===== src/rtl/vram_console_writer.sv =====
// Character console that turns a byte stream into VRAM cell writes, handling
// cursor control codes, full-screen clear and a read/copy scroll of the text plane.
module vram_console_writer #(
    parameter int COLS           = 64,
    parameter int ROWS           = 30,
    parameter int CLEAR_ON_RESET = 1
) (
    input  logic        CLK,
    input  logic        RESET,
    input  logic        TX_VALID,
    input  logic [7:0]  TX_DATA,
    output logic        TX_READY,
    output logic        VRAM_CS,
    output logic        VRAM_WR,
    output logic [10:0] VRAM_A,
    output logic [7:0]  VRAM_DO,
    input  logic [7:0]  VRAM_DI,
    input  logic        VRAM_WAIT,
    output logic [4:0]  CUR_ROW,
    output logic [5:0]  CUR_COL,
    output logic        BUSY
);
    typedef enum logic [2:0] {
        S_RESET_CLR, S_IDLE, S_PUT, S_SCR_RD, S_SCR_WR, S_FILL, S_CLS
    } state_t;

    localparam logic [10:0] COLS_A     = 11'(COLS);
    localparam logic [10:0] LAST_A     = 11'(ROWS * COLS - 1);
    localparam logic [10:0] SCR_LAST_A = 11'((ROWS - 1) * COLS - 1);
    localparam logic [4:0]  ROW_LAST   = 5'(ROWS - 1);
    localparam logic [5:0]  COL_LAST   = 6'(COLS - 1);
    localparam logic [7:0]  SPACE      = 8'h20;

    state_t      r_state;
    logic        r_cs, r_wr, r_ready, r_wrap;
    logic [10:0] r_a;
    logic [7:0]  r_do;
    logic [4:0]  r_row;
    logic [5:0]  r_col;

    logic        w_done;
    logic [10:0] w_cur_addr;

    assign w_done     = r_cs & ~VRAM_WAIT;
    assign w_cur_addr = {6'd0, r_row} * COLS_A + {5'd0, r_col};

    assign TX_READY = r_ready;
    assign VRAM_CS  = r_cs;
    assign VRAM_WR  = r_wr;
    assign VRAM_A   = r_a;
    assign VRAM_DO  = r_do;
    assign CUR_ROW  = r_row;
    assign CUR_COL  = r_col;
    assign BUSY     = (r_state != S_IDLE);

    always_ff @(posedge CLK or posedge RESET) begin
        if (RESET) begin
            r_state <= S_RESET_CLR;
            r_cs    <= 1'b0;
            r_wr    <= 1'b0;
            r_a     <= '0;
            r_do    <= '0;
            r_ready <= 1'b0;
            r_row   <= '0;
            r_col   <= '0;
            r_wrap  <= 1'b0;
        end else begin
            case (r_state)
                // RESET_CLR starts with the bus idle; once its first access is issued it runs as CLS
                S_RESET_CLR, S_CLS: begin
                    if (!r_cs) begin
                        if (CLEAR_ON_RESET != 0) begin
                            r_cs <= 1'b1;
                            r_wr <= 1'b1;
                            r_a  <= '0;
                            r_do <= SPACE;
                        end else begin
                            r_state <= S_IDLE;
                            r_ready <= 1'b1;
                        end
                    end else if (w_done) begin
                        if (r_a == LAST_A) begin
                            r_cs    <= 1'b0;
                            r_wr    <= 1'b0;
                            r_state <= S_IDLE;
                            r_ready <= 1'b1;
                            r_row   <= '0;
                            r_col   <= '0;
                        end else begin
                            r_a <= r_a + 11'd1;
                        end
                    end
                end
                S_IDLE: begin
                    if (TX_VALID && r_ready) begin
                        if (TX_DATA >= 8'h20) begin
                            r_state <= S_PUT;
                            r_ready <= 1'b0;
                            r_cs    <= 1'b1;
                            r_wr    <= 1'b1;
                            r_a     <= w_cur_addr;
                            r_do    <= TX_DATA;
                        end else begin
                            case (TX_DATA)
                                8'h0D: r_col <= '0;
                                8'h0A: begin
                                    if (r_row != ROW_LAST) begin
                                        r_row <= r_row + 5'd1;
                                    end else begin
                                        r_state <= S_SCR_RD;
                                        r_ready <= 1'b0;
                                        r_cs    <= 1'b1;
                                        r_wr    <= 1'b0;
                                        r_a     <= COLS_A;
                                        r_wrap  <= 1'b0;
                                    end
                                end
                                8'h08: begin
                                    if (r_col != 6'd0) r_col <= r_col - 6'd1;
                                end
                                8'h0C: begin
                                    r_state <= S_CLS;
                                    r_ready <= 1'b0;
                                    r_cs    <= 1'b1;
                                    r_wr    <= 1'b1;
                                    r_a     <= '0;
                                    r_do    <= SPACE;
                                end
                                default: ;
                            endcase
                        end
                    end
                end
                S_PUT: begin
                    if (w_done) begin
                        if (r_col != COL_LAST) begin
                            r_col   <= r_col + 6'd1;
                            r_cs    <= 1'b0;
                            r_wr    <= 1'b0;
                            r_state <= S_IDLE;
                            r_ready <= 1'b1;
                        end else if (r_row != ROW_LAST) begin
                            r_col   <= '0;
                            r_row   <= r_row + 5'd1;
                            r_cs    <= 1'b0;
                            r_wr    <= 1'b0;
                            r_state <= S_IDLE;
                            r_ready <= 1'b1;
                        end else begin
                            // Bottom-right wrap: column returns to 0 only when the scroll finishes
                            r_state <= S_SCR_RD;
                            r_wr    <= 1'b0;
                            r_a     <= COLS_A;
                            r_wrap  <= 1'b1;
                        end
                    end
                end
                S_SCR_RD: begin
                    if (w_done) begin
                        r_state <= S_SCR_WR;
                        r_wr    <= 1'b1;
                        r_a     <= r_a - COLS_A;
                        r_do    <= VRAM_DI;
                    end
                end
                S_SCR_WR: begin
                    if (w_done) begin
                        if (r_a == SCR_LAST_A) begin
                            r_state <= S_FILL;
                            r_a     <= r_a + 11'd1;
                            r_do    <= SPACE;
                        end else begin
                            r_state <= S_SCR_RD;
                            r_wr    <= 1'b0;
                            r_a     <= r_a + COLS_A + 11'd1;
                        end
                    end
                end
                S_FILL: begin
                    if (w_done) begin
                        if (r_a == LAST_A) begin
                            r_cs    <= 1'b0;
                            r_wr    <= 1'b0;
                            r_state <= S_IDLE;
                            r_ready <= 1'b1;
                            if (r_wrap) r_col <= '0;
                        end else begin
                            r_a <= r_a + 11'd1;
                        end
                    end
                end
                default: begin
                    r_state <= S_IDLE;
                    r_cs    <= 1'b0;
                    r_ready <= 1'b1;
                end
            endcase
        end
    end
endmodule

===== config.mk =====
export PLATFORM = asap7
export DESIGN_NAME = vram_console_writer
export DESIGN_NICKNAME = d
export VERILOG_FILES = /design/src/rtl/vram_console_writer.sv
export SDC_FILE = /design/constraint.sdc
export NUM_CORES = 1
export LEC_CHECK = 0
export BUFFER_PORTS_ARGS = -buffer_cell BUFx4_ASAP7_75t_R
export CELL_PAD_IN_SITES_DETAIL_PLACEMENT = 1
export CELL_PAD_IN_SITES_GLOBAL_PLACEMENT = 1
export CORE_MARGIN = 1
export CORE_UTILIZATION = 42
export CORNER = BC
export DETAILED_ROUTE_END_ITERATION = 12
export PLACE_DENSITY = 0.83
export SETUP_SLACK_MARGIN = 50.0
export SYNTH_ARGS = -nofsm -noshare
export SYNTH_HDL_FRONTEND = slang
export SYNTH_SLANG_ARGS = --single-unit

===== constraint.sdc =====
# times in ps, capacitances in fF
create_clock -name CLK -period 224 [get_ports CLK]
set_input_delay 44.8 -clock CLK [delete_from_list [all_inputs] [get_ports CLK]]
set_output_delay 44.8 -clock CLK [all_outputs]
set_load 2 [all_outputs]

==> impl_metrics.json, run 1 <==
{
  "r2r_cells": 8,
  "avgSynthCellArea_um2": 0.125,
  "rows": 40,
  "crit_path_start_kind": "flip-flop",
  "cts_tree": "done",
  "ys_seq_elements": 37,
  "design_area_um2": 75.4,
  "clock.fmax_mhz": 4000,
  "wl_m4_um": 190,
  "wl_m2_um": 623,
  "io-pin-count": 54,
  "synth_top_area_share_pct": 28.2,
  "synthArstFlopShare_pct": 100,
  "placed_cell_area_um2": 66.0,
  "ir_drop_mv": 17.3,
  "holdPathStages": 3,
  "antenna_cells": 0,
  "drt_iter0_drc": 146,
  "path_max_fanout": 7,
  "numCtsBuffers": 5,
  "yosysWarnings": 1,
  "clock_skew_ps": 3.06,
  "nets": 634,
  "die-area_um2": 166,
  "postLayoutCoreUtil_pct": 64.3,
  "violations": "setup timing",
  "track_usage_pct": 13.2,
  "core_area_um2": 117,
  "leakage_nw": 53.1,
  "place_hpwl_mm": 1.18,
  "power_density_nw_per_um2": 44300,
  "start_util_pct": 42.5,
  "grt_max_degree": 38,
  "syn_inst": 399,
  "status": "complete, but fails checks",
  "viasPerCell": 7.63,
  "vias": 5302,
  "area_growth_pct": 51.4,
  "routedWlPerCell_um": 2.83,
  "grt_overflow": 0,
  "syn_area_um2": 49.8,
  "cts_root_buffer": "BUFx4",
  "rsz0062_at_grt": "true",
  "die_h_um": 12.9,
  "m3_length_mm": 1.08,
  "drive_gt1_share_pct": 52.0,
  "wl_mm": 1.97,
  "yosysSeqAreaShare_pct": 28.2,
  "worstSetupEndpointType": "flip-flop",
  "synth.area.top_cells": "DFFASRHQNx1 28%, AO21x1 5.3%, NAND2x1 4.6%",
  "hold_viol": 0,
  "hp-class": "input port to flip-flop",
  "cap_viol_max_count": 0,
  "slew-limit-headroom_pct": 70.1,
  "grt_pass1_vias": 4955,
  "clock-sinks": 37,
  "dr.pass1.iters": 6,
  "total_power_mw": 3.34,
  "crit_family": "simple AND/OR/NAND/NOR gates",
  "fin_crit_sh_pct": 112,
  "htreeDepth": 2,
  "place_ws_ps": -28.0,
  "worst_slew_pin_slew_ps": 95.7,
  "die_w_um": 12.9,
  "final.setup.tns_ps": -522,
  "synth_flop_cell": "DFFASRHQNx1",
  "clock_latency_ps": 44,
  "synth.largest_area_cell": "DFFASRHQNx1",
  "grt_pass1_wl_mm": 2.76,
  "clk_pin_slew_ps": 18,
  "post-route-min-period_ps": 250,
  "path_depth": 8,
  "crit_type": "flip-flop to flip-flop",
  "drv_slew": 0,
  "cp.required_ps": 255,
  "io_buffers": 53,
  "fin_ws_ps": -25.8,
  "crit_path_cell_trace": "OR5x1 -> OR3x2 -> OR3x1 -> NAND2x1 -> AND3x4 -> BUFx3 -> AND3x1 -> AO21x1",
  "cp_slowest_stage_delay_ps": 45,
  "cts_buffer_depth": 2,
  "setup_viol": 37,
  "netlist_top_cells_count": "43 x INVx1, 37 x DFFASRHQNx1, 30 x AO21x1",
  "arrival_ps": 281,
  "critical_path_buf_inv_count": 1,
  "final_antenna_net_count": 0,
  "drc": 0,
  "cpMaxStageDelayCell": "DFFASRHQNx1",
  "gp_congestion": 0.609,
  "ys_types": 45,
  "yosys.cell_count.top_type": "INVx1"
}
## worst reg2reg max path: stages (launching register included)
cell         delay, ps
DFFASRHQNx1         45
OR5x1               39
OR3x2               28
OR3x1               27
NAND2x1             20
AND3x4              29
BUFx3               16
AND3x1              19
AO21x1              13
## cell families (layout without fill, tap and decap cells)
kind of cell              after synthesis  in the layout  synth area share, %
other                                   1             37               0.0879
buffers and inverters                  79            259                 10.1
and+or+nand+nor                       149            149                 28.9
AOI/OAI and AO/OA                     124            124                 29.8
xor gates and xnor gates                9              9                 2.90
DFF                                    37             37                 28.2
## what timing repair did
action / CTS / global route
hold endpoints to repair: 0 / 0
setup buffers: 35 / 10
pin swaps: 22 / 15
cloned: 1 / 0
endpoints found under the setup margin: 60 / 62
gates resized for setup: 127 / 25
hold buffers: 0 / 0
## final cells by class
type	count	area, um2
clock buffer	8	1.05
multi-input combinational	282	31.7
fill	887	41.9
inverter	47	2.90
sequential	37	14.0
tie	37	1.62
tap	80	2.33
timing repair buffer	204	21.7
## report_power, final
part           switching [mW]  total, mW  internal (mW)
clock network          0.0949      0.214          0.119
registers              0.0802      0.446          0.366
logic                    1.29       2.68           1.39
total                    1.46       3.34           1.88
## final timing paths
check	start	slack [ps]	endpoint
max	VRAM_A[0]$_DFFE_PP0P_	-26	CUR_COL[4]$_DFFE_PP0P_
min	VRAM_DI[6]	18	VRAM_DO[6]$_DFFE_PP0P_
max reg2reg	VRAM_A[0]$_DFFE_PP0P_	-26	CUR_COL[4]$_DFFE_PP0P_
min reg2reg	r_wrap$_DFFE_PP0P_	39	r_wrap$_DFFE_PP0P_
max in group asynchronous	RESET	166	TX_READY$_DFFE_PP0P_
min in group asynchronous	RESET	31	VRAM_A[1]$_DFFE_PP0P_
## flip-flops by register name, summed over array words and instances, names as in the netlist, 3 cells and up
register  cells
VRAM_A       11
CUR_ROW       5
r_state       3
VRAM_DO       8
CUR_COL       6
## metrics by stage
stage | cells | hold slack (ps)
3_5_place_dp | 641 | 38.9
6_report | 695 | 18.2
2_1_floorplan | 435 | 37.2
5_1_grt | 695 | 17.3
3_3_place_gp | 641 | 38.6
4_1_cts | 685 | 18.9
## placed cells by master, fill, tap and decap left out, types with 4 or more instances in the layout
cell type | Yosys | final
INVx3 | 3 | 7
AO221x1 | 5 | 5
OR3x1 | 24 | 21
OAI22x1 | 4 | 4
AOI21x1 | 15 | 15
INVx2 | 1 | 6
AND5x1 | 5 | 4
BUFx4 | 0 | 36
OR5x1 | 7 | 7
DFFASRHQNx1 | 37 | 37
OR4x1 | 12 | 12
NOR2x1 | 19 | 17
AND2x2 | 12 | 9
TIEHIx1 | 1 | 37
BUFx3 | 7 | 114
OR3x2 | 1 | 4
OAI21x1 | 11 | 11
XNOR2x2 | 6 | 6
AO32x1 | 10 | 10
OA211x2 | 5 | 5
NAND2x1 | 26 | 23
OA21x2 | 22 | 22
INVx4 | 0 | 10
AND3x1 | 16 | 15
AND4x1 | 11 | 9
INVx1 | 43 | 22
AOI221x1 | 9 | 9
BUFx6f | 5 | 58
OR2x2 | 9 | 8
AO21x1 | 30 | 29
## metal layers
metal / part of all wire, % / vias up / track usage (%)
M7: 0 / - / 0
M6: 0 / 0 / 0
M5: 3.7 / 0 / 3.32
M4: 9.7 / 65 / 2.66
M3: 55 / 422 / 30.4
M2: 32 / 2970 / 27.1
M1: - / 1845 / -
No activity file was read; power rests on OpenSTA's default activity.
==> run 2: changes to the inputs <==
--- a/config.mk
+++ b/config.mk
@@ -5,14 +5,15 @@
 export SDC_FILE = /design/constraint.sdc
 export NUM_CORES = 1
 export LEC_CHECK = 0
+export ABC_AREA = 1
 export BUFFER_PORTS_ARGS = -buffer_cell BUFx4_ASAP7_75t_R
 export CELL_PAD_IN_SITES_DETAIL_PLACEMENT = 1
 export CELL_PAD_IN_SITES_GLOBAL_PLACEMENT = 1
 export CORE_MARGIN = 1
-export CORE_UTILIZATION = 42
+export CORE_UTILIZATION = 43
 export CORNER = BC
 export DETAILED_ROUTE_END_ITERATION = 12
-export PLACE_DENSITY = 0.83
+export PLACE_DENSITY = 0.84
 export SETUP_SLACK_MARGIN = 50.0
 export SYNTH_ARGS = -nofsm -noshare
 export SYNTH_HDL_FRONTEND = slang
==> run 2 against run 1 <==
Effect of this change: the flow still finishes with violations (setup timing); clock skew decreased by 0.41 ps; design area increased by 18%; first-iteration DRC count decreased by 40%; synthesized cell count increased by 27%; non-clock buffer count decreased by 2; critical path type unchanged; largest power group unchanged; highest routed layer unchanged.
==> impl_metrics.json, run 2 <==
{
  "clock.fmax_mhz": 4370,
  "viasPerCell": 6.95,
  "rows": 44,
  "rsz0062_at_grt": "true",
  "synth_flop_cell": "DFFASRHQNx1",
  "cts_tree": "done",
  "clk_pin_slew_ps": 17,
  "area_growth_pct": 43.7,
  "final_cells": 825,
  "ir_drop_mv": 4.35,
  "largest_reg_flops": 11,
  "clock_latency_ps": 44,
  "antenna_cells": 0,
  "start_util_pct": 43.6,
  "track_usage_pct": 12.1,
  "synthArstFlopShare_pct": 100,
  "crit_path_start_kind": "flip-flop",
  "leakage_nw": 71.2,
  "post-route-min-period_ps": 229,
  "ys_types": 36,
  "hold_viol": 0,
  "synth.largest_area_cell": "DFFASRHQNx1",
  "avgSynthCellArea_um2": 0.123,
  "gp_congestion": 0.581,
  "numCtsBuffers": 5,
  "htreeDepth": 2,
  "violations": "setup timing",
  "drt_iter0_drc": 88,
  "fin_ws_ps": -4.75,
  "worstSetupEndpointType": "flip-flop",
  "core_area_um2": 142,
  "clock_skew_ps": 2.65,
  "synth_top_area_share_pct": 22.6,
  "io-pin-count": 54,
  "worst_slew_pin_slew_ps": 95.3,
  "io_buffers": 53,
  "final.setup.tns_ps": -24.4,
  "nets": 757,
  "die_h_um": 14.0,
  "routedWlPerCell_um": 2.56,
  "die-area_um2": 197,
  "yosysWarnings": 1,
  "cts_buffer_depth": 2,
  "ys_seq_elements": 37,
  "setup_viol": 11,
  "grt_overflow": 0,
  "cap_viol_max_count": 0,
  "drv_slew": 0,
  "cp.required_ps": 254,
  "fin_crit_sh_pct": 102,
  "status": "complete, but fails checks",
  "clock-sinks": 37,
  "dr.pass1.iters": 3,
  "arrival_ps": 259,
  "wl_mm": 2.12,
  "die_w_um": 14.0,
  "crit_type": "flip-flop to flip-flop",
  "dp_cells": 738,
  "slew-limit-headroom_pct": 70.2,
  "power_density_nw_per_um2": 9490,
  "netlist_top_cells_count": "77 x NAND2x1, 65 x OAI21x1, 60 x INVx1",
  "grt_pass1_wl_mm": 2.93,
  "place_ws_ps": -0.899,
  "hold_slack_ps": 31.7,
  "mostFrequentLayoutCell": "BUFx3",
  "cts_root_buffer": "BUFx4",
  "drive_gt1_share_pct": 48.0,
  "synth.area.top_cells": "DFFASRHQNx1 23%, OAI21x1 12%, NAND2x1 11%",
  "vias": 5731,
  "place_hpwl_mm": 1.30,
  "hp-class": "input port to flip-flop",
  "yosysSeqAreaShare_pct": 22.6,
  "yosys.cell_count.top_type": "NAND2x1",
  "path_max_fanout": 6,
  "syn_area_um2": 62.1,
  "syn_inst": 506,
  "mostFrequentLayoutCells": "124 x BUFx3, 67 x NAND2x1, 65 x OAI21x1",
  "final_antenna_net_count": 0,
  "drc": 0,
  "grt_pass1_vias": 5483,
  "grt_max_degree": 38
}
-- run 2: worst paths after layout --
path                                              from                      to  slack [ps]  cells after the start
worst max-delay path            r_state[2]$_DFFE_PP0P_  CUR_COL[0]$_DFFE_PP0P_          -5                     10
worst min-delay path                        TX_DATA[6]  VRAM_DO[6]$_DFFE_PP0P_          32                      4
worst max register to register  r_state[2]$_DFFE_PP0P_  CUR_COL[0]$_DFFE_PP0P_          -5                     10
worst min register to register  VRAM_DO[2]$_DFFE_PP0P_  VRAM_DO[2]$_DFFE_PP0P_          38                      1
max in group asynchronous                        RESET  VRAM_A[10]$_DFFE_PP0P_         166                      3
min in group asynchronous                        RESET  CUR_COL[4]$_DFFE_PP0P_          33                      3
-- run 2: layout make-up --
type                    count  area, um2
clock buffers               7      0.758
fillers                  1098       53.1
inverters                  77       4.62
multi-input cells         377       44.8
flip-flops and latches     37       14.0
well taps                  88       2.57
tie cells                  37       1.62
repair buffers            202       20.8
-- run 2: kinds of logic (layout without fill, tap and decap cells) --
kind of cell,Yosys count,in the layout,synth area share (%)
DFF,37,37,22.6
other,1,37,0.0704
xor gates and xnor gates,12,12,3.10
and+or+nand+nor,218,220,38.7
buffers and inverters,93,286,9.13
AOI/OAI and AO/OA,145,145,26.4
-- run 2: per-layer routing --
| layer | track usage, % | wire [um] | share of wire (%) |
|---|---|---|---|
| M7 | 0 | 0 | 0 |
| M6 | 0 | 0 | 0 |
| M3 | 28.2 | 1160 | 55 |
| M2 | 25.1 | 711 | 34 |
| M4 | 2.54 | 181 | 8.6 |
| M5 | 2.21 | 63 | 3.0 |
-- run 2: worst max-delay path: stages, from the launching register on --
cell         delay (ps)
DFFASRHQNx1          55
BUFx3                25
NAND3x2              21
BUFx6f               18
AND2x4               15
INVx4                 6
OAI21x1              19
INVx2                11
NAND2x2              19
OAI21x1              11
NAND2x1              10
-- run 2: what timing repair did --
action	CTS	global route
gates cloned	3	0
hold buffers	0	0
resized for setup	107	36
endpoints found under the setup margin	61	63
pin swaps	33	51
setup buffers	59	18
-- run 2: per-stage QoR --
step	total power [mW]	util [%]	cell area (um2)
6_report	0.847	62.7	89.3
3_5_place_dp	0.561	54.1	77.1
5_1_grt	0.872	62.7	89.3
4_1_cts	0.825	60.7	86.4
3_3_place_gp	0.555	54.1	77.1
2_1_floorplan	0.469	-	64.5
-- run 2: power by group --
group,total (mW),internal (mW),switching (mW),leakage [nW]
Combinational,0.468,0.235,0.233,66.7
Clock,0.170,0.0793,0.0909,0.576
Sequential,0.209,0.189,0.0196,3.89
Total,0.847,0.504,0.343,71.2
==> run 3: changes to the inputs <==
--- a/config.mk
+++ b/config.mk
@@ -12,6 +12,7 @@
 export CORE_MARGIN = 1
 export CORE_UTILIZATION = 43
 export CORNER = BC
+export CTS_BUF_LIST = BUFx8_ASAP7_75t_R BUFx16f_ASAP7_75t_R
 export DETAILED_ROUTE_END_ITERATION = 12
 export PLACE_DENSITY = 0.84
 export SETUP_SLACK_MARGIN = 50.0
==> run 3 against run 2 <==
Effect of this change: the flow still finishes with violations (setup timing); hold slack better by 5.0 ps; non-clock buffer count down 1; sequential share of layout area up 0.088 points; critical endpoint is now CUR_COL[5]$_DFFE_PP0P_; via count down 1.7%; fmax grew 1.2%; sequential power is essentially flat; combinational power shrank 1%; count of clock-buffer cells in the layout down 1; routed wire length is 6.2% lower; sequential cell count stayed put.
==> impl_metrics.json, run 3 (same netlist as run 2, synthesis figures left out) <==
{
  "dr.pass1.iters": 3,
  "drv_slew": 0,
  "clock_latency_ps": 38,
  "wl_mm": 1.98,
  "clk_pin_slew_ps": 13,
  "antenna_cells": 0,
  "numCtsBuffers": 5,
  "rows": 44,
  "ir_drop_mv": 4.61,
  "mostFrequentLayoutCells": "130 x BUFx3, 67 x NAND2x1, 65 x OAI21x1",
  "hp-class": "input port to flip-flop",
  "vias": 5635,
  "cts_buffer_depth": 2,
  "p_comb_share_pct": 52.0,
  "start_util_pct": 43.6,
  "p_switching_mw": 0.344,
  "clock-sinks": 37,
  "htreeDepth": 2,
  "violations": "setup timing",
  "viasPerCell": 6.84,
  "fillCellCount": 1095,
  "cts_root_buffer": "BUFx8",
  "clock_skew_ps": 2.62,
  "nets": 756,
  "path_max_fanout": 6,
  "die_h_um": 14.0,
  "final_cells": 824,
  "design_area_um2": 88.8,
  "ff_latch_area_um2": 14.0,
  "pwr-share-seq_pct": 23.6,
  "largest_reg_flops": 11,
  "die_w_um": 14.0,
  "cp.required_ps": 247,
  "p_sw_share_pct": 38.7,
  "final.setup.tns_ps": -2.04,
  "post-route-min-period_ps": 226,
  "dp_cells": 738,
  "ctsHoldBuffers": 0,
  "io-pin-count": 54,
  "gp_congestion": 0.581,
  "drc": 0,
  "grt_max_degree": 38,
  "multi_input_area_um2": 44.8,
  "die-area_um2": 197,
  "intPower_mw": 0.545,
  "worstSetupEndpointType": "flip-flop",
  "worst_slew_pin_slew_ps": 95.0,
  "clock.fmax_mhz": 4420,
  "crit_path_start_kind": "flip-flop",
  "routedWlPerCell_um": 2.41,
  "area_growth_pct": 42.9,
  "clock_power_share_pct": 24.4,
  "leakage_nw": 69.7,
  "arrival_ps": 249,
  "grt_pass1_wl_mm": 2.89,
  "rsz0062_at_grt": "true",
  "setup_viol": 1,
  "power_density_nw_per_um2": 10000,
  "place_hpwl_mm": 1.30,
  "status": "complete, but fails checks",
  "grt_overflow": 0,
  "grt_pass1_vias": 5521,
  "io_buffers": 53,
  "cap_viol_max_count": 0,
  "placed_cell_area_um2": 77.1,
  "core_area_um2": 142,
  "fin_crit_sh_pct": 101,
  "crit_type": "flip-flop to flip-flop",
  "mostFrequentLayoutCell": "BUFx3",
  "place_ws_ps": -0.899,
  "final_antenna_net_count": 0,
  "track_usage_pct": 11.8,
  "drive_gt1_share_pct": 47.1,
  "cts_tree": "done",
  "hold_viol": 0,
  "drt_iter0_drc": 72,
  "slew-limit-headroom_pct": 70.3,
  "fin_ws_ps": -2.04
}
-- run 3: cell count changes in the layout (fill, tap and decap cells not counted), sizes merged --
cell,previous run,this run
BUF,209,207
INV,77,78
-- run 3: final timing paths --
kind	startpoint	endpoint	slack (ps)	depth (start not counted)
worst max-delay path	r_state[2]$_DFFE_PP0P_	CUR_COL[5]$_DFFE_PP0P_	-2	10
worst min-delay path	VRAM_DI[3]	VRAM_DO[3]$_DFFE_PP0P_	37	4
worst max register to register	r_state[2]$_DFFE_PP0P_	CUR_COL[5]$_DFFE_PP0P_	-2	10
worst min register to register	VRAM_DO[2]$_DFFE_PP0P_	VRAM_DO[2]$_DFFE_PP0P_	38	1
max in group asynchronous	RESET	VRAM_A[9]$_DFFE_PP0P_	159	3
min in group asynchronous	RESET	VRAM_DO[1]$_DFFE_PP0P_	40	3
-- run 3: what timing repair did --
item | 4_1_cts | 5_1_grt
cloned | 3 | 0
resized for setup | 93 | 29
setup buffers | 58 | 18
endpoints found under the setup margin | 59 | 60
pin swaps | 57 | 29
-- run 3: stage by stage --
stage               utilization (%)  total power [mW]  hold WS (ps)
floorplan                         -             0.469          36.9
global placement               54.1             0.555          38.0
detailed placement             54.1             0.561          38.2
CTS                            60.6             0.866          36.7
global route                   62.3             0.917          36.7
finish                         62.3             0.889          36.7
-- run 3: layout make-up --
| type | instances | share of cell area, % |
|---|---|---|
| clock inverters | 1 | 0.0493 |
| multi-input cells | 377 | 50.4 |
| inverters | 77 | 5.14 |
| repair buffers | 201 | 22.7 |
| clock buffers | 6 | 1.18 |
| tie cells | 37 | 1.82 |
| flip-flops and latches | 37 | 15.8 |
| well taps | 88 | 2.89 |
-- run 3: worst max-delay path, stage by stage (launching register included) --
cell,delay [ps]
DFFASRHQNx1,52
BUFx3,22
NAND3x2,16
NOR2x2,17
BUFx6f,16
NOR3x2,9
NAND2x2,17
NOR2x1,14
NAND2x2,22
OAI21x1,12
NAND2x1,10
-- run 3: per-layer routing --
metal | routed length [um] | global-route usage, % | share of wire (%)
M2 | 686 | 25.2 | 35
M7 | 0 | 0 | 0
M6 | 0 | 0 | 0
M3 | 1090 | 27.1 | 55
M4 | 159 | 2.24 | 8.0
M5 | 49 | 2.02 | 2.5
-- run 3: power by group through the flow --
| stage | sequential [mW] | combinational (mW) | clock (mW) |
|---|---|---|---|
| finish | 0.210 | 0.462 | 0.217 |
| global route | 0.211 | 0.480 | 0.226 |
| CTS | 0.210 | 0.441 | 0.216 |
| detailed placement | 0.213 | 0.348 | 0 |
| global placement | 0.213 | 0.342 | 0 |
| floorplan | 0.216 | 0.253 | 0 |
